$ cat src/rtl/mem256x16_burst_ctrl.sv
// Burst initiator for a 256x16 single-port RAM with asynchronous read.
// Optional readback check enabled by defining MEM_BURST_VERIFY_EN.
module mem256x16_burst_ctrl #(
  parameter int DW = 16,
  parameter int AW = 8
) (
  input  logic          clk,
  input  logic          rst_n,
  input  logic          cmd_valid,
  output logic          cmd_ready,
  input  logic          cmd_we,
  input  logic [AW-1:0] cmd_addr,
  input  logic [AW-1:0] cmd_len,
  input  logic          wr_valid,
  output logic          wr_ready,
  input  logic [DW-1:0] wr_data,
  output logic          rd_valid,
  input  logic          rd_ready,
  output logic [DW-1:0] rd_data,
  output logic          busy,
  output logic          done,
  output logic          verify_err,
  output logic          mem_WEn,
  output logic [AW-1:0] mem_addr,
  output logic [DW-1:0] mem_data,
  input  logic [DW-1:0] mem_qout
);

  typedef enum logic [2:0] {
    IDLE,
    WR,
    WR_FLUSH,
    RD_CAP,
    RD_HOLD,
`ifdef MEM_BURST_VERIFY_EN
    VERIFY,
`endif
    DONE
  } state_t;

  state_t        state;
  logic [AW-1:0] ptr;
  logic [AW-1:0] count;

`ifdef MEM_BURST_VERIFY_EN
  logic [AW-1:0] start_addr;
  logic [AW-1:0] burst_len;
  logic [DW-1:0] wr_xor;
  logic [DW-1:0] rd_xor;
`else
  assign verify_err = 1'b0;
`endif

  // Handshake and status outputs are pure decodes of the state register.
  assign cmd_ready = (state == IDLE);
  assign wr_ready  = (state == WR);
  assign busy      = (state != IDLE);
  assign done      = (state == DONE);

  // NOTE: sequential state uses non-blocking assignments only; the async reset
  // clears every register here (the RAM itself lives outside this block).
  always_ff @(posedge clk or negedge rst_n) begin
    if (!rst_n) begin
      state    <= IDLE;
      ptr      <= '0;
      count    <= '0;
      mem_WEn  <= 1'b0;
      mem_addr <= '0;
      mem_data <= '0;
      rd_valid <= 1'b0;
      rd_data  <= '0;
`ifdef MEM_BURST_VERIFY_EN
      start_addr <= '0;
      burst_len  <= '0;
      wr_xor     <= '0;
      rd_xor     <= '0;
      verify_err <= 1'b0;
`endif
    end else begin
      case (state)
        IDLE: begin
          if (cmd_valid) begin
            mem_addr <= cmd_addr;
            ptr      <= cmd_addr;
            count    <= cmd_len;
            state    <= cmd_we ? WR : RD_CAP;
`ifdef MEM_BURST_VERIFY_EN
            start_addr <= cmd_addr;
            burst_len  <= cmd_len;
            wr_xor     <= '0;
            rd_xor     <= '0;
            verify_err <= 1'b0;
`endif
          end
        end
        WR: begin
          if (wr_valid) begin
            mem_data <= wr_data;
            mem_WEn  <= 1'b1;
            mem_addr <= ptr;
            ptr      <= ptr + 1'b1;
`ifdef MEM_BURST_VERIFY_EN
            wr_xor   <= wr_xor ^ wr_data;
`endif
            if (count == '0) state <= WR_FLUSH;
            else             count <= count - 1'b1;
          end else begin
            mem_WEn <= 1'b0;
          end
        end
        // The last beat commits at this edge; the RAM samples the old address.
        WR_FLUSH: begin
          mem_WEn <= 1'b0;
`ifdef MEM_BURST_VERIFY_EN
          mem_addr <= start_addr;
          count    <= burst_len;
          state    <= VERIFY;
`else
          state    <= DONE;
`endif
        end
        RD_CAP: begin
          rd_data  <= mem_qout;
          rd_valid <= 1'b1;
          state    <= RD_HOLD;
        end
        RD_HOLD: begin
          if (rd_ready) begin
            rd_valid <= 1'b0;
            mem_addr <= mem_addr + 1'b1;
            if (count == '0) begin
              state <= DONE;
            end else begin
              count <= count - 1'b1;
              state <= RD_CAP;
            end
          end
        end
`ifdef MEM_BURST_VERIFY_EN
        // Reread one address per cycle and fold it into the readback checksum.
        VERIFY: begin
          rd_xor   <= rd_xor ^ mem_qout;
          mem_addr <= mem_addr + 1'b1;
          if (count == '0) begin
            if ((rd_xor ^ mem_qout) != wr_xor) verify_err <= 1'b1;
            state <= DONE;
          end else begin
            count <= count - 1'b1;
          end
        end
`endif
        DONE:    state <= IDLE;
        default: state <= IDLE;
      endcase
    end
  end

endmodule

$ cat config.mk
export PLATFORM = ihp-sg13g2
export DESIGN_NAME = mem256x16_burst_ctrl
export DESIGN_NICKNAME = d
export VERILOG_FILES = /design/src/rtl/mem256x16_burst_ctrl.sv
export SDC_FILE = /design/constraint.sdc
export NUM_CORES = 1
export LEC_CHECK = 0
export BUFFER_PORTS_ARGS = -buffer_cell sg13g2_buf_2
export CAP_MARGIN = 30
export CORE_UTILIZATION = 52
export DETAILED_ROUTE_END_ITERATION = 8
export MAX_ROUTING_LAYER = Metal4
export PLACE_DENSITY = 0.81
export SLEW_MARGIN = 20
export SYNTH_ARGS = -nofsm -noshare
export SYNTH_HDL_FRONTEND = slang
export SYNTH_SLANG_ARGS = --single-unit
export TNS_END_PERCENT = 5
$ cat constraint.sdc
create_clock -name clk -period 2 [get_ports clk]
set_input_delay 0.2 -clock clk [delete_from_list [all_inputs] [get_ports clk]]
set_output_delay 0.2 -clock clk [all_outputs]
set_load 0.05 [all_outputs]
# [After elaboration in Yosys (flattened, before gate mapping)]
# Index checks and enable logic that the tools add are counted.
[op_classes] eq_ne=9 n_mux=22 n_reduce_logical=12 add_sub_neg=3
[op_table] op="two-way mux 8 bit" count=8
[op_table] op="case mux 8 bit (3 select lines)" count=2
[op_table] op="adder 8 x 1 -> 8 bit, second input constant" count=2
[op_table] op="case mux 8 bit (2 select lines)" count=1
[op_table] op="two-way mux 3 bit" count=5
[op_table] op="case mux 3 bit (5 select lines)" count=1
[op_table] op="logical NOT 8 bit" count=1
[op_table] op="AND reduction 4 bit" count=2
[op_table] op="subtractor 8 x 1 -> 8 bit, second input constant" count=1
[op_table] op="== test 3 x 2 -> 1 bit, second input constant" count=2
[op_table] op="== test 3 bit, second input constant" count=2
[op_table] op="!= test 2 bit, second input constant" count=3
[op_table] op="nonzero test 2 bit" count=3
[op_table] op="nonzero test 3 bit" count=2
[op_table] op="case mux 1 bit (2 select lines)" count=2
[op_table] op="AND reduction 2 bit" count=2
[op_table] op="== test 3 x 1 -> 1 bit, second input constant" count=1
[op_table] op="logical NOT 3 bit" count=1
[op_table] op="AND reduction 3 bit" count=1
[op_table] op="two-way mux 1 bit" count=2
[op_table] op="two-way mux 2 bit" count=1
[op_table] op="!= test 2 x 1 -> 1 bit, second input constant" count=1
[word_totals] ff_bits=61 elab_cells=54 input_bits=54

# [Longest topological paths before layout]
# Gate-level depths: netlist of run 1.
[logic_depth] ltp_word=4 depth_mapped=7 mapped_depth_nobuf=6

# [Worst setup path before layout of run 1]
# OpenSTA, ideal clock, no wires.
[synth_path] kind="register to register" start="register state[1]" end="register count[5]" stages_incl_launch_ff=8 slack_ns=0.711 arrival_time_ns=1.161 setup_time_ns=0.128 path_buffers=2 required_ns=1.872 path_cell_list="dfrbpq_1 buf_4 nor3_2 nand2_1 o21ai_1 buf_4 o21ai_1 a22oi_1"
[synth_between] elab_chain_len=3 word_cells_on_any_way=9 classes_between="5 x eq/ne; 1 x mux; 3 x reduce/logical"
[synth_rtl] item="from (decl)" line="41" text="state_t state;"
[synth_rtl] item="from (signal assigned)" line="86" text="state <= cmd_we ? WR : RD_CAP;"
[synth_rtl] item="logical NOT 3 bit (*)"
[synth_rtl] item="net cmd_ready" line="10" text="output logic cmd_ready,"
[synth_rtl] item="!= test 2 bit (no line) / nonzero test 3 bit (equally long branches)"
[synth_rtl] item="AND reduction 4 bit (no line)"
[synth_rtl] item="to (signal assigned)" line="85" text="count <= cmd_len;"
[synth_rtl] item="to (signal assigned)" line="106" text="else count <= count - 1'b1;"
[synth_rtl] item="to (signal assigned)" line="134" text="count <= count - 1'b1;"
[synth_rtl] item="to (decl)" line="43" text="logic [AW-1:0] count;"
# Mark *: on every way through the listed nets, which the timed path passes. The rest lies on a longest branch.
# A chain may end at the register's enable or synchronous reset.

# [Worst setup path in the final report of run 1]
[layout_path] start="register state[0]" end="output wr_ready"
[layout_between] elab_chain_len=1
[layout_rtl] item="== test 3 x 1 -> 1 bit" line="56" text="assign wr_ready = (state == WR);"
[layout_rtl] item="to (decl)" line="15" text="output logic wr_ready,"
# No other way between the ends.

==> impl_metrics.tcl, run 1 <==
set metrics [dict create \
    status "finished, violations left" \
    failed_checks "fanout limit" \
    yosysTopAreaCell "dfrbpq_1" \
    drive_above_1_share_pct 29.16 \
    ys_top_cells_by_area "dfrbpq_1, mux2_1, o21ai_1" \
    multi_input_area_um2 2337 \
    timing.hold.ws_ns 0.06100 \
    synth_xor_area_share_pct 0.2601 \
    place_ws_ns 0.5509 \
    tap_cells 0 \
    cp-start-kind "flop" \
    slew_viol_final 0 \
    slew_headroom_pct 85.21 \
    worstSetupPathType "flop to output port" \
    syn_area_um2 5581 \
    critPathCaptureType "output port" \
    synth_ff_type "dfrbpq_1" \
    cts_buffer_depth 2 \
    pwr-share-comb_pct 40.7 \
    first_pass_iters 4 \
    powerDensity_nw_per_um2 907.1 \
    clkPwrFrac_pct 15.0 \
    wl_um 11700 \
    period_needed_ns 1.609 \
    ys_ff_latch 61 \
    final_antenna_net_count 0 \
    synth_mux_area_share_pct 11.38 \
    switching_power_mw 2.301 \
    die_h_um 138.6 \
    p_leak_nw 272.5 \
    dieArea_um2 19210 \
    via_per_inst 6.205 \
    required_ns 1.80 \
    htreeDepth 4 \
    grt.overflow.total 0 \
    r2r-start "state[2]" \
    ff_latch_area_um2 2988 \
    yosys_warnings 1 \
    yosys.area_share.simple_pct 15.15 \
    yosysMostFrequentCell "dfrbpq_1" \
    path_max_fanout 8 \
    dp_hpwl_um 9231 \
    start_util_pct 52.99 \
    max-cap-violations 0 \
    yosysSeqAreaShare_pct 53.55 \
    ctsResizeCount 0 \
    synth_fp_nets 361 \
    num_vias 2724 \
    fmax_mhz 621.4 \
    min_to "rd_data[9]" \
    synth_compound_gate_area_share_pct 15.08 \
    grt_setup_unrepaired "false" \
    gp_congestion 0.6350 \
    regToRegEndpoint "count[6]" \
    wl_per_cell_um 26.64 \
    yosysTopAreaCellShare_pct 53.55 \
    synth_cell_type_count 32 \
    ff2ff_path_depth 7 \
    insertedDiodeCount 0 \
    postCtsSetupBuffers 0 \
    cts_buffers 17 \
    final.setup.tns_ns 0 \
    period_share_pct 80.46 \
    grt_pass1_wl_um 18250 \
    fin_worst_skew_ns 0.003566 \
    grt_antenna_before_repair 0 \
    tightest_slew_ns 0.3708 \
    pwr-share-seq_pct 44.3 \
    fp.dieW_um 138.6 \
    finalHoldViolations 0 \
    fill_cells 512 \
    num_rows 27 \
    drt_iter0_drc 111 \
    synth_commonest_cells "dfrbpq_1, o21ai_1, mux2_1" \
    grt_usage_pct 11.78 \
    hold_path_class "input port to flop" \
    clockRootBuffer "buf_4" \
    clk_latency_ns 0.33 \
    whs_path_depth 2 \
    p_int_mw 4.012 \
    arrival_ns 1.41 \
    drv_fanout 1 \
    syn2layout_area_growth_pct 24.71 \
    synthCells 307 \
    clk_pin_slew_ns 0.03 \
    p_sw_share_pct 36.45 \
    final_nets 492 \
    ff2ff_setup_slack_ns 0.51 \
    holdBufCountCts 0 \
    grt_max_degree 17 \
    fin_ws_ns 0.3909 \
    avgSynthCellArea_um2 18.18 \
    drcViolationCount 0 \
    grt_pass1_vias 2729 \
    setup_viol 0 \
    synth_comb_area_leader "simple AND/OR/NAND/NOR gates" \
    io_pins 101 \
    port_buffers 99 \
    post-route-util_pct 66.08 \
    ir_drop_mv 7.419 \
    holdCritStartpoint "mem_qout[9]" \
    cts_tree "built" \
    core_area_um2 10530 \
    clkSinkCount 61 \
]
sequential cells by signal (all words and copies together) (netlist names):
signal / cells
ptr: 8
rd_valid: 1
mem_addr: 8
rd_data: 16
count: 8
mem_WEn: 1
state: 3
mem_data: 16
worst max-delay path by stage:
stage             start  endpoint  slack (ns)  cells past startpoint
2_1_floorplan  state[1]  count[5]        0.71                      7
3_3_place_gp   state[2]  count[6]        0.63                      7
3_5_place_dp   state[2]  count[6]        0.55                      7
4_1_cts        state[0]  wr_ready        0.40                      5
5_1_grt        state[0]  wr_ready        0.30                      5
6_report       state[0]  wr_ready        0.39                      5
final cells by class:
class	instances	area share, %
sequential	61	42.94
clock inverter	3	0.2346
tie	1	0.1043
clock buffer	17	5.631
multi-input combinational	211	33.58
timing repair buffer	129	16.16
inverter	17	1.356
power groups by stage:
stage	Clock, mW	Sequential [mW]	Combinational [mW]
2_1_floorplan	0	3.41	1.23
3_3_place_gp	0	2.78	2.53
3_5_place_dp	0	2.81	2.55
4_1_cts	0.963	2.80	2.58
5_1_grt	1.01	2.85	2.76
6_report	0.948	2.80	2.57
cell usage in the layout (no fill, tap or decap), types with 12 or more instances in the layout:
cell,instances
buf_8,16
mux2_1,35
inv_1,19
nor2_1,15
o21ai_1,49
buf_1,25
a21oi_1,17
buf_2,104
nand3_1,12
dfrbpq_1,61
nand2_1,14
routing by layer:
layer	track usage (%)	share of wire (%)	wire (um)	vias up
Metal1	-	-	-	1403
Metal4	0	1.5	178	0
Metal2	21.58	52	6131	1273
Metal3	13.27	46	5386	48
Metal5	-	0	0	-
per-stage QoR:
stage	total power [mW]	cell area (um2)	instances
floorplan	4.641	5581	307
global placement	5.308	6552	419
detailed placement	5.362	6552	419
CTS	6.335	6960	439
global route	6.617	6960	439
finish	6.314	6960	439
critical path: stages, from the launching register on:
cell and delay [ns]:
dfrbpq_1 0.25, buf_1 0.20, nand2_1 0.18, inv_2 0.09, buf_1 0.17, buf_2 0.19
kinds of logic (layout without fill, tap and decap cells):
group                  count (synthesis)  after routing
AO/OA/AOI/OAI                         86             86
XOR/XNOR                               1              1
buffers and inverters                 34            166
flip-flops                            61             61
multiplexers                          35             35
other                                  1              1
AND/OR/NAND/NOR                       89             89
No activity file was read; power rests on OpenSTA's default activity.
==> run 2: changes to the inputs <==
ABC_AREA = 1   (was default)
clock period = 1.5 ns   (was 2 ns; I/O delays follow)
==> run 2 against run 1 <==
Against the previous run:
- count of clock-buffer cells in the layout unchanged
- the flow still finishes with violations (fanout limit)
- routed wire length grew 2.4%
- largest power group unchanged
- hold slack worse by 0.050 ns
- flip-flop and latch count stayed put
- highest routed layer unchanged
- die area fell by 1.3%
- via count down 2.7%
==> impl_metrics.tcl, run 2 <==
set metrics [dict create \
    clkPwrFrac_pct 15.0 \
    drcViolationCount 0 \
    arrival_ns 1.24 \
    crit_start "state[1]" \
    grt.overflow.total 0 \
    final_nets 512 \
    core_area_um2 10050 \
    synth_comb_area_leader "simple AND/OR/NAND/NOR gates" \
    grt_max_degree 17 \
    clk_latency_ns 0.33 \
    final_antenna_net_count 0 \
    grt_antenna_before_repair 0 \
    synth_mux_area_share_pct 11.58 \
    tap_cells 0 \
    pwr-share-comb_pct 41.1 \
    synth_cell_type_count 28 \
    post-route-util_pct 70.53 \
    worstPathCellList "nor2_2, nand2_2, inv_2, buf_2, buf_2" \
    cp_num_buf_inv 3 \
    insertedDiodeCount 0 \
    p_sw_share_pct 36.30 \
    via_per_inst 5.773 \
    final_common_cell "buf_2" \
    final.setup.tns_ns 0 \
    worstSetupPathType "flop to output port" \
    max-cap-violations 0 \
    synth_ff_type "dfrbpq_1" \
    slew_headroom_pct 89.63 \
    largestRegisters "mem_data: 16 flops, rd_data: 16 flops" \
    synth_compound_gate_area_share_pct 10.75 \
    yosysTopAreaCell "dfrbpq_1" \
    fin_worst_skew_ns 0.004799 \
    drv_fanout 1 \
    switching_power_mw 3.064 \
    clkSinkCount 61 \
    ys_ff_latch 61 \
    dp_hpwl_um 9255 \
    grt_pass1_vias 2709 \
    cp_slowest_cell "dfrbpq_1" \
    die_h_um 137.7 \
    slew_viol_final 0 \
    fill_cells 456 \
    powerDensity_nw_per_um2 1191 \
    num_vias 2650 \
    status "finished, violations left" \
    failed_checks "fanout limit" \
    path_max_fanout 8 \
    postCtsSetupBuffers 0 \
    p_int_mw 5.376 \
    yosysSeqAreaShare_pct 54.50 \
    io_pins 101 \
    final_cell_mix "buf_2, dfrbpq_1, nand2_1" \
    finalHoldViolations 0 \
    holdCritStartpoint "cmd_len[7]" \
    drive_above_1_share_pct 30.50 \
    synth_xor_area_share_pct 1.324 \
    ys_top_cells_by_area "dfrbpq_1, mux2_1, o21ai_1" \
    clockRootBuffer "buf_4" \
    wl_um 11980 \
    place_area_um2 6443 \
    grt_usage_pct 11.52 \
    tightest_slew_ns 0.2601 \
    first_pass_iters 4 \
    port_buffers 99 \
    wl_per_cell_um 26.10 \
    synth_commonest_cells "dfrbpq_1, nand2_1, o21ai_1" \
    period_needed_ns 1.388 \
    dieArea_um2 18960 \
    setup_viol 0 \
    clk_pin_slew_ns 0.03 \
    fp.dieW_um 137.7 \
    syn2layout_area_growth_pct 29.25 \
    fmax_mhz 720.2 \
    synthCells 313 \
    yosysMostFrequentCell "dfrbpq_1" \
    slowest_delay_ns 0.24 \
    ir_drop_mv 17.51 \
    p_leak_nw 241.6 \
    drt_iter0_drc 145 \
    cp-start-kind "flop" \
    grt_setup_unrepaired "false" \
    pwr-share-seq_pct 43.9 \
    cts_tree "built" \
    r2r-start "state[1]" \
    hold_path_class "input port to flop" \
    cts_buffer_depth 2 \
    path_common_cell "buf_2" \
    final_cell_area_um2 7087 \
    syn_area_um2 5483 \
    period_share_pct 92.56 \
    yosys_warnings 1 \
    htreeDepth 4 \
    cts_buffers 17 \
    critPathCaptureType "output port" \
    grt_pass1_wl_um 17450 \
    avgSynthCellArea_um2 17.52 \
    crit_family "buffers and inverters" \
    yosys.area_share.simple_pct 16.12 \
    start_util_pct 54.57 \
    required_ns 1.35 \
    gp_congestion 0.6945 \
    yosysTopAreaCellShare_pct 54.50 \
    num_rows 26 \
    synth_fp_nets 367 \
]
run 2: cell count changes after synthesis, sizes merged, moves of 4 or more:
cell | before | now
buf | 17 | 12
nor2 | 16 | 32
inv | 17 | 29
and2 | 7 | 1
a221oi | 5 | 1
nor2b | 10 | 4
o21ai | 49 | 37
and3 | 5 | 0
nand2 | 14 | 48
a21oi | 17 | 13
nand3b | 4 | 0
run 2: layer usage:
| metal | vias up | routed length (um) | track usage, % | share of wire, % |
|---|---|---|---|---|
| Metal5 | - | 0 | - | 0 |
| Metal4 | 0 | 199 | 0 | 1.7 |
| Metal3 | 55 | 5454 | 13.88 | 46 |
| Metal2 | 1212 | 6324 | 19.89 | 53 |
| Metal1 | 1383 | - | - | - |
run 2: cell families (layout without fill, tap and decap cells):
family | count (synthesis) | in the layout
AND/OR/NAND/NOR | 108 | 108
multiplexers | 35 | 35
other | 1 | 1
buffers and inverters | 41 | 187
flip-flops | 61 | 61
XOR/XNOR | 5 | 5
AO/OA/AOI/OAI | 62 | 62
run 2: final cells by class:
| class | instances | area, um2 | share of cell area (%) |
|---|---|---|---|
| Inverter | 29 | 177.8 | 2.509 |
| Sequential cell | 61 | 2990 | 42.19 |
| Clock buffer | 17 | 391.9 | 5.530 |
| Timing Repair Buffer | 138 | 1319 | 18.61 |
| Multi-Input combinational cell | 210 | 2185 | 30.82 |
| Tie cell | 1 | 7.258 | 0.1024 |
| Clock inverter | 3 | 16.33 | 0.2304 |
run 2: power groups by stage:
stage / sequential, mW / combinational, mW / clock (mW)
after floorplan: 4.54 / 1.66 / 0
after global routing: 3.77 / 3.75 / 1.35
after CTS: 3.70 / 3.44 / 1.28
final: 3.71 / 3.47 / 1.26
after detailed placement: 3.72 / 3.42 / 0
after global placement: 3.69 / 3.34 / 0
run 2: path summary, 6_finish.rpt:
kind | endpoint | slack [ns] | cells past startpoint
worst min-delay path | count[7] | 0.01 | 3
worst max-delay path | wr_ready | 0.11 | 5
worst max register to register | mem_data[2] | 0.15 | 6
min in group asynchronous | ptr[5] | 0.03 | 1
max in group asynchronous | count[5] | 1.01 | 3
worst min register to register | mem_WEn | 0.30 | 2
run 2: worst register-to-register path, stage delays in order, from the launching register on:
cell,delay [ns]
dfrbpq_1,0.24
nor2_2,0.13
nand2_2,0.11
inv_2,0.11
nand2_1,0.17
buf_1,0.24
mux2_1,0.21
run 2: repair_timing:
item,in CTS,in global routing
endpoints found under the setup margin,0,10
resized for setup,0,3
hold buffers,0,14
endpoints found under the hold margin,0,14
run 2: metrics by stage:
step | power [mW] | hold slack [ns] | instances | worst slack [ns]
floorplan | 6.198 | 0.2470 | 313 | 0.2705
global placement | 7.025 | 0.2898 | 425 | 0.1650
detailed placement | 7.138 | 0.2928 | 425 | 0.1266
CTS | 8.421 | 0.001738 | 445 | 0.04253
global route | 8.868 | -0.0001421 | 459 | 0.01166
finish | 8.440 | 0.01071 | 459 | 0.1116
==> run 3: changes to the inputs <==
HOLD_SLACK_MARGIN = 0.12   (was default)
==> run 3 against run 2 <==
Against the previous run:
- the run still ends with fanout limit unresolved
- via count up 8.3%
- count of clock-buffer cells in the layout unchanged
- largest cell class unchanged
- core utilization up 5.9 points
==> impl_metrics.tcl, run 3 (same netlist as run 2, synthesis figures left out) <==
set metrics [dict create \
    drt_iter0_drc 219 \
    wl_per_cell_um 26.69 \
    grt_setup_unrepaired "false" \
    insertedDiodeCount 0 \
    fmax_mhz 724.2 \
    path_max_fanout 8 \
    period_needed_ns 1.381 \
    top_usage_layer "Metal2" \
    slew_headroom_pct 89.95 \
    via_per_inst 5.798 \
    largestRegisters "mem_data: 16 flops, rd_data: 16 flops" \
    clk_pin_slew_ns 0.03 \
    port_buffers 99 \
    period_share_pct 92.06 \
    required_ns 1.35 \
    grt.overflow.total 0 \
    start_util_pct 54.57 \
    drt-metal2-wl_um 7180 \
    dr_wl_metal4_um 279 \
    fin_ws_ns 0.1191 \
    syn2layout_area_growth_pct 39.97 \
    drv_fanout 1 \
    timing.hold.ws_ns 0.1527 \
    place_area_um2 6443 \
    hold_path_class "input port to flop" \
    tightest_slew_ns 0.2520 \
    use_metal3_pct 14.56 \
    grtUsagemetal2_pct 25.21 \
    clk_latency_ns 0.33 \
    fp.dieW_um 137.7 \
    grt_max_degree 17 \
    cts_buffers 17 \
    arrival_ns 1.23 \
    drcViolationCount 0 \
    ir_drop_mv 12.86 \
    final_cell_mix "buf_2, dfrbpq_1, dlygate4sd3_1" \
    gp_congestion 0.6945 \
    status "finished, violations left" \
    htreeDepth 4 \
    cp-start-kind "flop" \
    num_rows 26 \
    die_h_um 137.7 \
    final_antenna_net_count 0 \
    fin_worst_skew_ns 0.005339 \
    cts_tree "built" \
    dp_hpwl_um 9255 \
    final_cell_area_um2 7675 \
    powerDensity_nw_per_um2 1114 \
    setup_viol 0 \
    cts_buffer_depth 2 \
    clkSinkCount 61 \
    postCtsSetupBuffers 0 \
    metal4_usage_pct 0 \
    final_nets 548 \
    num_vias 2870 \
    route.metal3.wl_um 5754 \
    failed_checks "fanout limit" \
    grt_usage_pct 13.38 \
    max-cap-violations 0 \
    slew_viol_final 0 \
    grt_pass1_vias 2929 \
    finalHoldViolations 0 \
    first_pass_iters 4 \
    final.setup.tns_ns 0 \
    io_pins 101 \
    critPathCaptureType "output port" \
    dieArea_um2 18960 \
    place_ws_ns 0.1266 \
    drive_above_1_share_pct 28.28 \
    core_area_um2 10050 \
    clockRootBuffer "buf_4" \
    worstSetupPathType "flop to output port" \
    wl_um 13210 \
    grt_pass1_wl_um 20230 \
    final_common_cell "buf_2" \
    grt_antenna_before_repair 0 \
    p_leak_nw 223.6 \
    tap_cells 0 \
]
## run 3: repair_timing
item	4_1_cts	5_1_grt
endpoints found under the setup margin	0	13
endpoints found under the hold margin	53	0
hold buffers	50	0
gates resized for setup	0	3
## run 3: report_power, final
group / total, mW / switching (mW) / internal [mW]
sequential: 3.73 / 0.384 / 3.35
clock: 1.27 / 0.459 / 0.808
combinational: 3.55 / 2.28 / 1.27
total: 8.55 / 3.12 / 5.43
## run 3: path summary, 6_finish.rpt
| path | start | end | slack [ns] | depth (start not counted) |
|---|---|---|---|---|
| worst max-delay path | state[1] | wr_ready | 0.12 | 5 |
| worst max register to register | state[1] | mem_data[13] | 0.16 | 6 |
| max in group asynchronous | rst_n | count[5] | 0.65 | 4 |
| worst min register to register | mem_WEn | mem_WEn | 0.30 | 2 |
| worst min-delay path | cmd_addr[0] | ptr[0] | 0.15 | 4 |
| min in group asynchronous | rst_n | ptr[5] | 0.39 | 2 |
## run 3: stage by stage
| stage | total power, mW | utilization (%) | std cells |
|---|---|---|---|
| 5_1_grt | 8.970 | 76.38 | 495 |
| 6_report | 8.549 | 76.38 | 495 |
| 3_5_place_dp | 7.138 | 64.12 | 425 |
| 3_3_place_gp | 7.025 | 64.12 | 425 |
| 4_1_cts | 8.501 | 76.31 | 495 |
| 2_1_floorplan | 6.198 | - | 313 |
## run 3: critical path, cell delays in order (launching register included)
cell,delay (ns)
dfrbpq_1,0.25
nor2_2,0.13
nand2_2,0.11
inv_2,0.11
buf_2,0.14
buf_2,0.16
## run 3: layout make-up
cell class | count | area, um2
inverter | 29 | 177.8
timing repair buffer | 174 | 1907
fill | 388 | 2373
clock buffer | 17 | 391.9
sequential | 61 | 2990
multi-input combinational | 210 | 2185
tie | 1 | 7.258
clock inverter | 3 | 16.33
## run 3: routing by layer
metal | part of all wire (%) | up-vias
Metal1 | - | 1459
Metal5 | 0 | -
Metal4 | 2.1 | 0
Metal3 | 44 | 71
Metal2 | 54 | 1340
